### src/rtl/lin_tx_buffer.sv
// LIN transmit frame buffer: 32-bit word FIFO feeding a byte-serial valid/ready stream.
// Optional macro LIN_TX_CHECKSUM_EN appends the LIN classic checksum byte to each frame.
module lin_tx_buffer #(
    parameter int DEPTH = 4,
    parameter int AW    = 2
) (
    input  logic          clk,
    input  logic          reset,
    input  logic          flush,
    input  logic          wr_en,
    input  logic [31:0]   wr_data,
    output logic          full,
    output logic [AW:0]   level,
    input  logic          start,
    input  logic [3:0]    len,
    output logic          busy,
    output logic          len_err,
    output logic          tx_valid,
    input  logic          tx_ready,
    output logic [7:0]    tx_byte,
    output logic          tx_last,
    output logic          frame_done
);

    typedef enum logic [2:0] {
        IDLE  = 3'd0,
        FETCH = 3'd1,
        SEND  = 3'd2,
        DONE  = 3'd3
`ifdef LIN_TX_CHECKSUM_EN
        ,CSUM = 3'd4
`endif
    } state_t;

    state_t state, state_next;

    logic [31:0] mem [DEPTH];
    logic [AW:0] wr_ptr, rd_ptr;
    logic [31:0] word;
    logic [3:0]  len_q;
    logic [3:0]  byte_cnt;
    logic [1:0]  idx;

    logic push, pop, len_ok, data_hs, last_data;

    assign level     = wr_ptr - rd_ptr;
    assign full      = (level == (AW+1)'(DEPTH));
    assign push      = wr_en && !full && !flush;
    assign pop       = (state == FETCH) && (level != '0) && !flush;
    assign len_ok    = (len != 4'd0) && (len <= 4'd8);
    assign data_hs   = (state == SEND) && tx_ready;
    assign last_data = ((byte_cnt + 4'd1) == len_q);

`ifdef LIN_TX_CHECKSUM_EN
    logic [7:0] sum, sum_next;
    logic [8:0] acc;
    // Running one's-complement style sum with end-around carry
    always_comb begin
        acc      = {1'b0, sum} + {1'b0, tx_byte};
        sum_next = acc[7:0] + {7'd0, acc[8]};
    end
`endif

    // FIFO storage; contents need no reset since pointers define validity
    always_ff @(posedge clk) begin
        if (push) mem[wr_ptr[AW-1:0]] <= wr_data;
    end

    // Pointers, shift word, frame counters and sticky length error
    always_ff @(posedge clk or negedge reset) begin
        if (!reset) begin
            wr_ptr   <= '0;
            rd_ptr   <= '0;
            word     <= '0;
            len_q    <= '0;
            byte_cnt <= '0;
            idx      <= '0;
            len_err  <= 1'b0;
`ifdef LIN_TX_CHECKSUM_EN
            sum      <= '0;
`endif
        end else if (flush) begin
            wr_ptr  <= '0;
            rd_ptr  <= '0;
            len_err <= 1'b0;
        end else begin
            if (push) wr_ptr <= wr_ptr + (AW+1)'(1);
            if (pop) begin
                rd_ptr <= rd_ptr + (AW+1)'(1);
                word   <= mem[rd_ptr[AW-1:0]];
                idx    <= '0;
            end
            if (state == IDLE && start) begin
                if (len_ok) begin
                    len_q    <= len;
                    byte_cnt <= '0;
                    idx      <= '0;
`ifdef LIN_TX_CHECKSUM_EN
                    sum      <= '0;
`endif
                end else begin
                    len_err <= 1'b1;
                end
            end
            if (data_hs) begin
                byte_cnt <= byte_cnt + 4'd1;
                if (!last_data && idx != 2'd3) idx <= idx + 2'd1;
`ifdef LIN_TX_CHECKSUM_EN
                sum <= sum_next;
`endif
            end
        end
    end

    // State register
    always_ff @(posedge clk or negedge reset) begin
        if (!reset) state <= IDLE;
        else        state <= state_next;
    end

    // Next-state logic; flush overrides everything
    always_comb begin
        state_next = state;
        case (state)
            IDLE:  if (start && len_ok) state_next = FETCH;
            FETCH: if (level != '0) state_next = SEND;
            SEND: begin
                if (data_hs) begin
                    if (last_data)
`ifdef LIN_TX_CHECKSUM_EN
                        state_next = CSUM;
`else
                        state_next = DONE;
`endif
                    else if (idx == 2'd3)
                        state_next = FETCH;
                end
            end
`ifdef LIN_TX_CHECKSUM_EN
            CSUM:  if (tx_ready) state_next = DONE;
`endif
            DONE:  state_next = IDLE;
            default: state_next = IDLE;
        endcase
        if (flush) state_next = IDLE;
    end

    // Outputs decoded from state
    always_comb begin
        busy       = (state != IDLE);
        tx_valid   = 1'b0;
        tx_byte    = 8'h00;
        tx_last    = 1'b0;
        frame_done = (state == DONE);
        case (state)
            SEND: begin
                tx_valid = 1'b1;
                tx_byte  = word[{idx, 3'b000} +: 8];
`ifndef LIN_TX_CHECKSUM_EN
                tx_last  = last_data;
`endif
            end
`ifdef LIN_TX_CHECKSUM_EN
            CSUM: begin
                tx_valid = 1'b1;
                tx_byte  = ~sum;
                tx_last  = 1'b1;
            end
`endif
            default: ;
        endcase
    end

endmodule

### config.mk
export PLATFORM = ihp-sg13g2
export DESIGN_NAME = lin_tx_buffer
export DESIGN_NICKNAME = d
export VERILOG_FILES = /design/src/rtl/lin_tx_buffer.sv
export SDC_FILE = /design/constraint.sdc
export NUM_CORES = 1
export LEC_CHECK = 0
export ABC_AREA = 1
export BUFFER_PORTS_ARGS = -buffer_cell sg13g2_buf_1
export CAP_MARGIN = 20
export CORE_AREA = 20 20 207 173
export CTS_CLUSTER_DIAMETER = 40
export DETAILED_ROUTE_END_ITERATION = 8
export DIE_AREA = 0 0 227 193
export PLACE_DENSITY = 0.89
export SYNTH_ARGS = -nofsm -noshare
export SYNTH_HDL_FRONTEND = slang
export SYNTH_SLANG_ARGS = --single-unit
### constraint.sdc
create_clock -name clk -period 1.6 [get_ports clk]
set_input_delay 0.24 -clock clk [delete_from_list [all_inputs] [get_ports clk]]
set_output_delay 0.24 -clock clk [all_outputs]
set_load 0.03 [all_outputs]
# Yosys cells after proc, flatten, opt, wreduce, memory -nomap -nowiden
# Memories as Yosys holds them, arrays and structs flattened. A register that Yosys moved wholly into a read port is not among the register bits.
# Index checks and enable logic that the tools add are counted.
[totals] word_cells=82 memories=1 mem_bits_rw=128 reg_bits=20 out_inout_bits=17
[op_classes] n_addsub=5 n_mux=27 magnitude_cmp=1 bitwise_logic=1 reduce_logical=27 shift=1 n_eq_ne=12
[memory_table] memory="mem" depth=4 word_bits=32 rd=1 rd_clocked_by_memory_dff=1 write_ports=1 line_no="37" rtl="logic [31:0] mem [DEPTH];"
[op_table] operator="$shiftx 32x6->8" count=1
[op_table] operator="$mux 3" count=10
[op_table] operator="$mux 4" count=3
[op_table] operator="$mux 2" count=5
[op_table] operator="$reduce_bool 2->1" count=5
[op_table] operator="$logic_and 1x1->1" count=9
[op_table] operator="$pmux 3 s3" count=1
[op_table] operator="$mux 8" count=1
[op_table] operator="$mux 1" count=7
[op_table] operator="$add 3x1->3 const B" count=2
[op_table] operator="$eq 3x2->1 const B" count=2
[op_table] operator="$ne 3x2->1 const B" count=2
[op_table] operator="$reduce_and 3->1" count=2
[op_table] operator="$reduce_bool 3->1" count=2
[op_table] operator="$add 4x1->4 const B" count=1
[op_table] operator="$eq 4x4->1" count=1
[op_table] operator="$le 4x4->1 const B" count=1
[op_table] operator="$logic_not 1->1" count=4
[op_table] operator="$ne 2x2->1 const B" count=2
[op_table] operator="$ne 4x3->1 const B" count=1
[op_table] operator="$reduce_and 2->1" count=2
[op_table] operator="$reduce_and 4->1" count=1
[op_table] operator="$reduce_bool 4->1" count=1
[op_table] operator="$eq 3x1->1 const B" count=1
[op_table] operator="7 further kinds" count=7

# Longest topological paths before layout
# Gate-level depths: netlist of run 1.
[depth] word_depth=9 depth_mapped=14 ltp_nobuf=12

# Worst setup path after synthesis of run 1
# OpenSTA, ideal clock, no wires.
[synth_timing] path_type="reg-to-reg" startpoint="register wr_ptr[1]" endpoint="memory mem[3][10]" setup_ps=118 setup_slack_ps=54 arrival_time_ps=1429 path_stages_with_launch=13 synth_period_minus_slack_ps=1546 path_buffers=2 cell_sequence="dfrbpq_1 buf_8 xor2_1 nor2_2 nor2_2 xnor2_1 nand2_2 nand3_1 nor2_2 inv_8 buf_16 nand2_2 nand2_2"
[synth_via] elab_chain_len=7
[synth_lines] item="start: declaration" line_no="38" rtl="logic [AW:0] wr_ptr, rd_ptr;"
[synth_lines] item="start signal: assignment" line_no="87" rtl="if (push) wr_ptr <= wr_ptr + (AW+1)'(1);"
[synth_lines] item="$sub 3x3->3" line_no="46" rtl="assign level = wr_ptr - rd_ptr;"
[synth_lines] item="via level[2]" line_no="13" rtl="output logic [AW:0] level,"
[synth_lines] item="$eq 3x3->1" line_no="47" rtl="assign full = (level == (AW+1)'(DEPTH));"
[synth_lines] item="$logic_not 1->1" line_no="48" rtl="assign push = wr_en && !full && !flush;"
[synth_lines] item="$logic_and 1x1->1 (2 in series)" line_no="48"
[synth_lines] item="$mux 1" line_no="66" rtl="if (push) mem[wr_ptr[AW-1:0]] <= wr_data;"
[synth_lines] item="$mux 1 (not written as such)" line_no="66"
[synth_lines] item="end: declaration" line_no="37"
# The timed path passes the listed nets, and every way through them passes these cells.

# Worst setup path after layout of run 1
[layout_timing] startpoint="register rd_ptr[0]" endpoint="memory mem[3][30]"
[layout_via] elab_chain_len=7
[layout_lines] item="start: declaration" line_no="38"
[layout_lines] item="start signal: assignment" line_no="89" rtl="rd_ptr <= rd_ptr + (AW+1)'(1);"
[layout_lines] item="$sub 3x3->3" line_no="46"
[layout_lines] item="$eq 3x3->1" line_no="47"
[layout_lines] item="$logic_not 1->1" line_no="48"
[layout_lines] item="$logic_and 1x1->1 (2 in series)" line_no="48"
[layout_lines] item="$mux 1" line_no="66"
[layout_lines] item="$mux 1 (not written as such)" line_no="66"
# Every way passes these cells.

==> results.json, run 1 <==
{
  "die_area_um2": 43800,
  "place_congestion": 0.486,
  "wl_metal4_um": 1570,
  "fp.dieW_um": 227,
  "synth_compound_area_share_pct": 11.9,
  "htreeDepth": 5,
  "ant_nets": 0,
  "finalHoldViolations": 0,
  "worstPathRequired_ns": 1.85,
  "die-height_um": 193,
  "maxSlewHeadroom_pct": 89.9,
  "dp_hpwl_um": 23800,
  "synth_xor_area_share_pct": 0.807,
  "drt_iter0_markers": 521,
  "hold_path.class": "primary input to flop",
  "yosysUniqueCellTypes": 27,
  "power.share.clock_pct": 24.6,
  "layout-drive-gt1-share_pct": 15.5,
  "clock_latency_ns": 0.38,
  "cts_hold_buf": 0,
  "multiInputGateArea_um2": 6290,
  "clock_path_buffers": 3,
  "setup_viol": 0,
  "place_ws_ns": 0.100,
  "synth_top_cell_by_area": "dfrbpq_1",
  "synth_comb_area_leader": "simple AND/OR/NAND/NOR gates",
  "powerDensity_nw_per_um2": 923,
  "cts.clk_slew.worst_paths_ns": 0.03,
  "crit_path_max_fanout": 7,
  "syn-instance-count": 1010,
  "first_pass_iters": 4,
  "drv_fanout": 1,
  "start_util_pct": 58.8,
  "rsz0062_at_grt": "yes",
  "synth.mux.area_fraction_pct": 2.91,
  "p_int_uw": 13400,
  "syn_area_per_cell_um2": 16.0,
  "clkSinkCount": 179,
  "layout.nets": 1350,
  "via_per_inst": 5.70,
  "worst_slack_ns": 0.0875,
  "synth_simple_gate_area_share_pct": 22.9,
  "ys_seq_area_share_pct": 54.1,
  "combinationalPowerShare_pct": 23.0,
  "p_leak_uw": 0.643,
  "synth_top_area_share_pct": 54.1,
  "syn2layout_area_growth_pct": 20.5,
  "final.setup.tns_ns": 0,
  "max_cap_violations": 0,
  "swShare_pct": 25.9,
  "status": "complete, but fails checks",
  "drv_slew": 0,
  "violations": "max-fanout violations",
  "syn_area_um2": 16200,
  "vias": 7512,
  "final_min_period_over_clock_period_pct": 94.5,
  "metal2_length_um": 16900,
  "critPathCaptureType": "flop",
  "clock-root-buffer": "buf_8",
  "worstPathArrival_ns": 1.76,
  "p_switching_uw": 4660,
  "final_cell_mix": "nand2_1 (227), dfrbpq_1 (175), buf_1 (139), tiehi (128), o21ai_1 (111)",
  "utilization_pct": 70.9,
  "grt_pass1_vias": 7621,
  "wire_per_inst_um": 24.3,
  "synth-warning-count": 1,
  "portBuffers": 58,
  "worst_pin_slew_ns": 0.254,
  "grt_first_pass_wirelength_um": 50700,
  "ys_ff_latch": 179,
  "fill_cells": 1214,
  "period_minus_slack_ns": 1.51,
  "drc_errors": 0,
  "crit_path_start_kind": "flop",
  "max_freq_mhz": 661,
  "cts_tree": "done",
  "grt_max_degree": 17,
  "wirelength_um": 32100,
  "nWellTaps": 0,
  "antenna_found_initial": 0,
  "diodes": 0,
  "wl_metal3_um": 13600,
  "track_usage_pct": 9.92,
  "core_area_um2": 27500,
  "cts_buffers": 49,
  "gr-total-overflow": 0,
  "synthTopCellsByArea": "dfrbpq_1 (54%), nand2_1 (10%), o21ai_1 (6.2%), nand2_2 (6.1%), a21oi_1 (5.0%)",
  "worstSetupPathType": "flop to flop",
  "io_pins": 59,
  "skew_ns": 0.0129,
  "final_common_cell": "nand2_1",
  "regArea_um2": 8780,
  "num_rows": 39,
  "irDropWorstVdd_mv": 17.3,
  "seq_power_share_pct": 52.4
}
-- cells in the mapped netlist, drive strengths merged --
cell type / instances
nor2: 105
o21ai: 111
xnor2: 4
nand4: 2
tiehi: 1
nand2: 322
a221oi: 8
a21oi: 89
nor3: 4
mux2: 26
xor2: 5
nand3b: 1
buf: 59
nand3: 16
nor2b: 4
nand2b: 2
inv: 72
dfrbpq: 179
-- path summary, 6_finish.rpt --
kind / depth (start not counted) / startpoint / slack (ns) / end
worst max-delay path: 14 / rd_ptr[0] / 0.09 / mem[3][30]
worst min-delay path: 3 / start / 0.06 / len_err
worst max register to register: 14 / rd_ptr[0] / 0.09 / mem[3][30]
worst min register to register: 2 / mem[0][23] / 0.29 / mem[0][23]
max in group asynchronous: 3 / reset / 0.96 / wr_ptr[1]
min in group asynchronous: 1 / reset / 0.25 / byte_cnt[0]
-- worst max-delay path: stages, from the launching register on --
cell and delay [ns]:
dfrbpq_1 0.23, inv_4 0.05, nor2_2 0.08, nor2_2 0.06, nor2_2 0.07, xnor2_1 0.09
nand2_2 0.06, nand3_1 0.13, buf_1 0.12, nor2_2 0.09, buf_8 0.11, inv_8 0.04
buf_2 0.15, nand2_2 0.06, nand2_2 0.04
-- flip-flops by register name, summed over array words and instances (netlist names) --
name and cells:
wr_ptr 3, len_err 1, state 2, byte_cnt 4, idx 2, word 32
len_q 4, rd_ptr 3, mem 128
-- logic make-up (layout without fill, tap and decap cells) --
family,after synthesis,in the layout
buf+inv,131,313
simple gates,456,456
other cells,1,128
compound gates,208,208
flops,179,179
mux,26,26
xor+xnor,9,9
-- layout make-up --
cell class | count | share of cell area, %
tie | 128 | 4.76
clock inverter | 13 | 0.363
clock buffer | 49 | 7.71
sequential | 179 | 45.0
multi-input combinational | 699 | 32.2
timing repair buffer | 179 | 7.82
inverter | 72 | 2.18
-- through the flow --
step                instance area [um2]  hold WS [ns]  power (uW)  instances
global route                      19500        0.0471       18800       1319
floorplan                         17100         0.265       12100       1137
detailed placement                17800         0.280       13300       1251
global placement                  17800         0.275       13100       1251
finish                            19500        0.0605       18000       1319
CTS                               19400        0.0313       17900       1313
-- power by group through the flow --
stage	logic (uW)	clock network, uW	registers, uW
finish	4150	4430	9430
global route	4620	4670	9550
CTS	4010	4450	9420
detailed placement	3900	0	9450
global placement	3710	0	9380
floorplan	2880	0	9190
-- what timing repair did --
item | in CTS | in global routing
pin swaps | 0 | 7
setup endpoints to repair | 10 | 129
setup buffers | 0 | 6
gates resized for setup | 11 | 27
-- routing by layer --
layer	vias to the layer above	share of wire [%]	GRT usage, %
Metal1	3871	-	-
Metal2	3373	53	25.4
Metal3	265	42	15.3
Metal4	3	4.9	0.184
Metal5	-	0.13	0
Note: power is estimated with default switching activity, not from simulation.
==> inputs of run 2 (changes only) <==
--- a/config.mk
+++ b/config.mk
@@ -12,6 +12,7 @@
 export CTS_CLUSTER_DIAMETER = 40
 export DETAILED_ROUTE_END_ITERATION = 8
 export DIE_AREA = 0 0 227 193
+export GPL_TIMING_DRIVEN = 0
 export PLACE_DENSITY = 0.89
 export SYNTH_ARGS = -nofsm -noshare
 export SYNTH_HDL_FRONTEND = slang
==> run 2 against run 1 <==
The run ends with max-fanout violations, negative setup slack unresolved; register-to-register slack worse by 0.15 ns; final cell count is 3.1% higher; first-iteration DRC count is 100% higher; combinational power is 42% higher; sequential share of layout area is 4.3 points lower; clock skew is 0.0064 ns lower; critical path depth is 1 lower; total power is 11% higher; fmax is 8.7% lower; sequential cell count stayed put; routed wire length is 44% higher; non-clock buffer count is 41 higher; critical path type unchanged; critical endpoint is now word[12].
==> results.json, run 2 (synthesized netlist as in run 1, its figures left out) <==
{
  "htreeDepth": 5,
  "clock-root-buffer": "buf_8",
  "cts_tree": "done",
  "wire_per_inst_um": 33.9,
  "io_pins": 59,
  "ant_nets": 0,
  "crit_path_start_kind": "flop",
  "crit_path_max_fanout": 8,
  "layout.nets": 1391,
  "worstSetupPathType": "flop to flop",
  "crit_end": "word[12]",
  "drv_fanout": 1,
  "grt_max_degree": 17,
  "post_dp_cell_area_um2": 18000,
  "hold_path.class": "primary input to flop",
  "cts_buffers": 49,
  "cts_hold_buf": 0,
  "maxSlewHeadroom_pct": 88.6,
  "wl_metal3_um": 18100,
  "worst_slack_ns": -0.0576,
  "r2r-start": "wr_ptr[1]",
  "wl_metal4_um": 6030,
  "drc_errors": 0,
  "grt_pass1_vias": 7862,
  "worstPathRequired_ns": 1.84,
  "antenna_found_initial": 0,
  "skew_ns": 0.00655,
  "grt_first_pass_wirelength_um": 58700,
  "finalHoldViolations": 0,
  "drv_slew": 0,
  "rsz0062_at_grt": "yes",
  "dp_hpwl_um": 27500,
  "worstPathArrival_ns": 1.89,
  "p_leak_uw": 0.592,
  "nWellTaps": 0,
  "drt_iter0_markers": 1060,
  "worst_pin_slew_ns": 0.285,
  "place_congestion": 0.489,
  "metal2_length_um": 21700,
  "violations": "max-fanout violations, negative setup slack",
  "via_per_inst": 6.48,
  "final_area_um2": 21600,
  "r2r_end": "word[12]",
  "largest_register_ffs": 128,
  "powerDensity_nw_per_um2": 926,
  "num_rows": 39,
  "layout-drive-gt1-share_pct": 25.2,
  "first_pass_iters": 5,
  "hold_ws_ns": 0.0580,
  "timing.reg2reg.setup_slack_ns": -0.06,
  "max_freq_mhz": 603,
  "worstSetupStartpoint": "wr_ptr[1]",
  "clock_path_buffers": 3,
  "critPathCaptureType": "flop",
  "fill_cells": 966,
  "start_util_pct": 58.8,
  "max_cap_violations": 0,
  "die_area_um2": 43800,
  "gr-total-overflow": 0,
  "wirelength_um": 46100,
  "core_area_um2": 27500,
  "final_cell_mix": "dfrbpq_1 (173), nand2_2 (169), nand2_1 (153), tiehi (128), buf_1 (125)",
  "fp.dieW_um": 227,
  "p_total_uw": 20000,
  "clkSinkCount": 179,
  "diodes": 0,
  "rr_worst_depth": 13,
  "cts.clk_slew.worst_paths_ns": 0.03,
  "portBuffers": 57,
  "period_minus_slack_ns": 1.66,
  "clock_latency_ns": 0.38,
  "setup_viol": 27,
  "final_common_cell": "dfrbpq_1",
  "status": "complete, but fails checks",
  "irDropWorstVdd_mv": 11.6,
  "final_min_period_over_clock_period_pct": 104,
  "die-height_um": 193,
  "track_usage_pct": 12.0,
  "syn2layout_area_growth_pct": 33.5,
  "vias": 8819
}
==> run 2: per-layer routing <==
layer / share of wire, % / GRT usage [%]
Metal2: 47 / 29.8
Metal3: 39 / 18.2
Metal4: 13 / 1.33
Metal5: 0.42 / 0.0950
==> run 2: power by group <==
group          internal [uW]  switching [uW]
registers               8720             830
logic                   2450            3440
clock network           2990            1570
==> run 2: worst min path at each step <==
| stage | end | startpoint | cells past startpoint | slack [ns] |
|---|---|---|---|---|
| floorplan | mem[0][0] | mem[0][0] | 2 | 0.27 |
| global placement | mem[3][8] | mem[3][8] | 2 | 0.28 |
| detailed placement | mem[0][12] | mem[0][12] | 2 | 0.28 |
| CTS | len_q[1] | len[1] | 3 | 0.03 |
| global route | len_q[1] | len[1] | 3 | 0.05 |
| finish | len_err | start | 3 | 0.06 |
==> run 2: critical path, stage by stage, from the launching register on <==
cell	delay [ns]
dfrbpq_1	0.20
buf_8	0.08
xor2_1	0.18
nor2_2	0.08
nor2_2	0.07
buf_1	0.10
xor2_1	0.16
nand2_2	0.10
nand2_2	0.07
buf_8	0.09
buf_2	0.09
buf_4	0.13
nor2_1	0.05
a21oi_1	0.12
==> run 2: cell type report <==
class	count	area, um2	share of cell area [%]
multi-input cells	699	6580	30.4
inverters	72	448	2.07
clock inverters	13	70.8	0.327
clock buffers	49	1500	6.96
tie cells	128	929	4.30
plain buffers	55	1100	5.08
repair buffers	165	2210	10.2
flip-flops and latches	179	8780	40.6
==> run 2: what timing repair did <==
item                       CTS  global route
hold endpoints to repair     0             0
setup endpoints to repair  180           161
pin swaps                    6            12
setup buffers               12            35
resized for setup          128           160
==> run 2: stage by stage <==
stage / util (%) / TNS [ns] / instances / worst slack [ns]
final: 78.5 / -0.524 / 1360 / -0.0576
after CTS: 73.7 / 0 / 1328 / 0.00159
after global routing: 78.5 / -9.98 / 1360 / -0.131
after detailed placement: 65.4 / -89.47 / 1259 / -0.771
after global placement: 63.7 / -4.47 / 1194 / -0.0922
after floorplan: - / 0 / 1137 / 0.0536
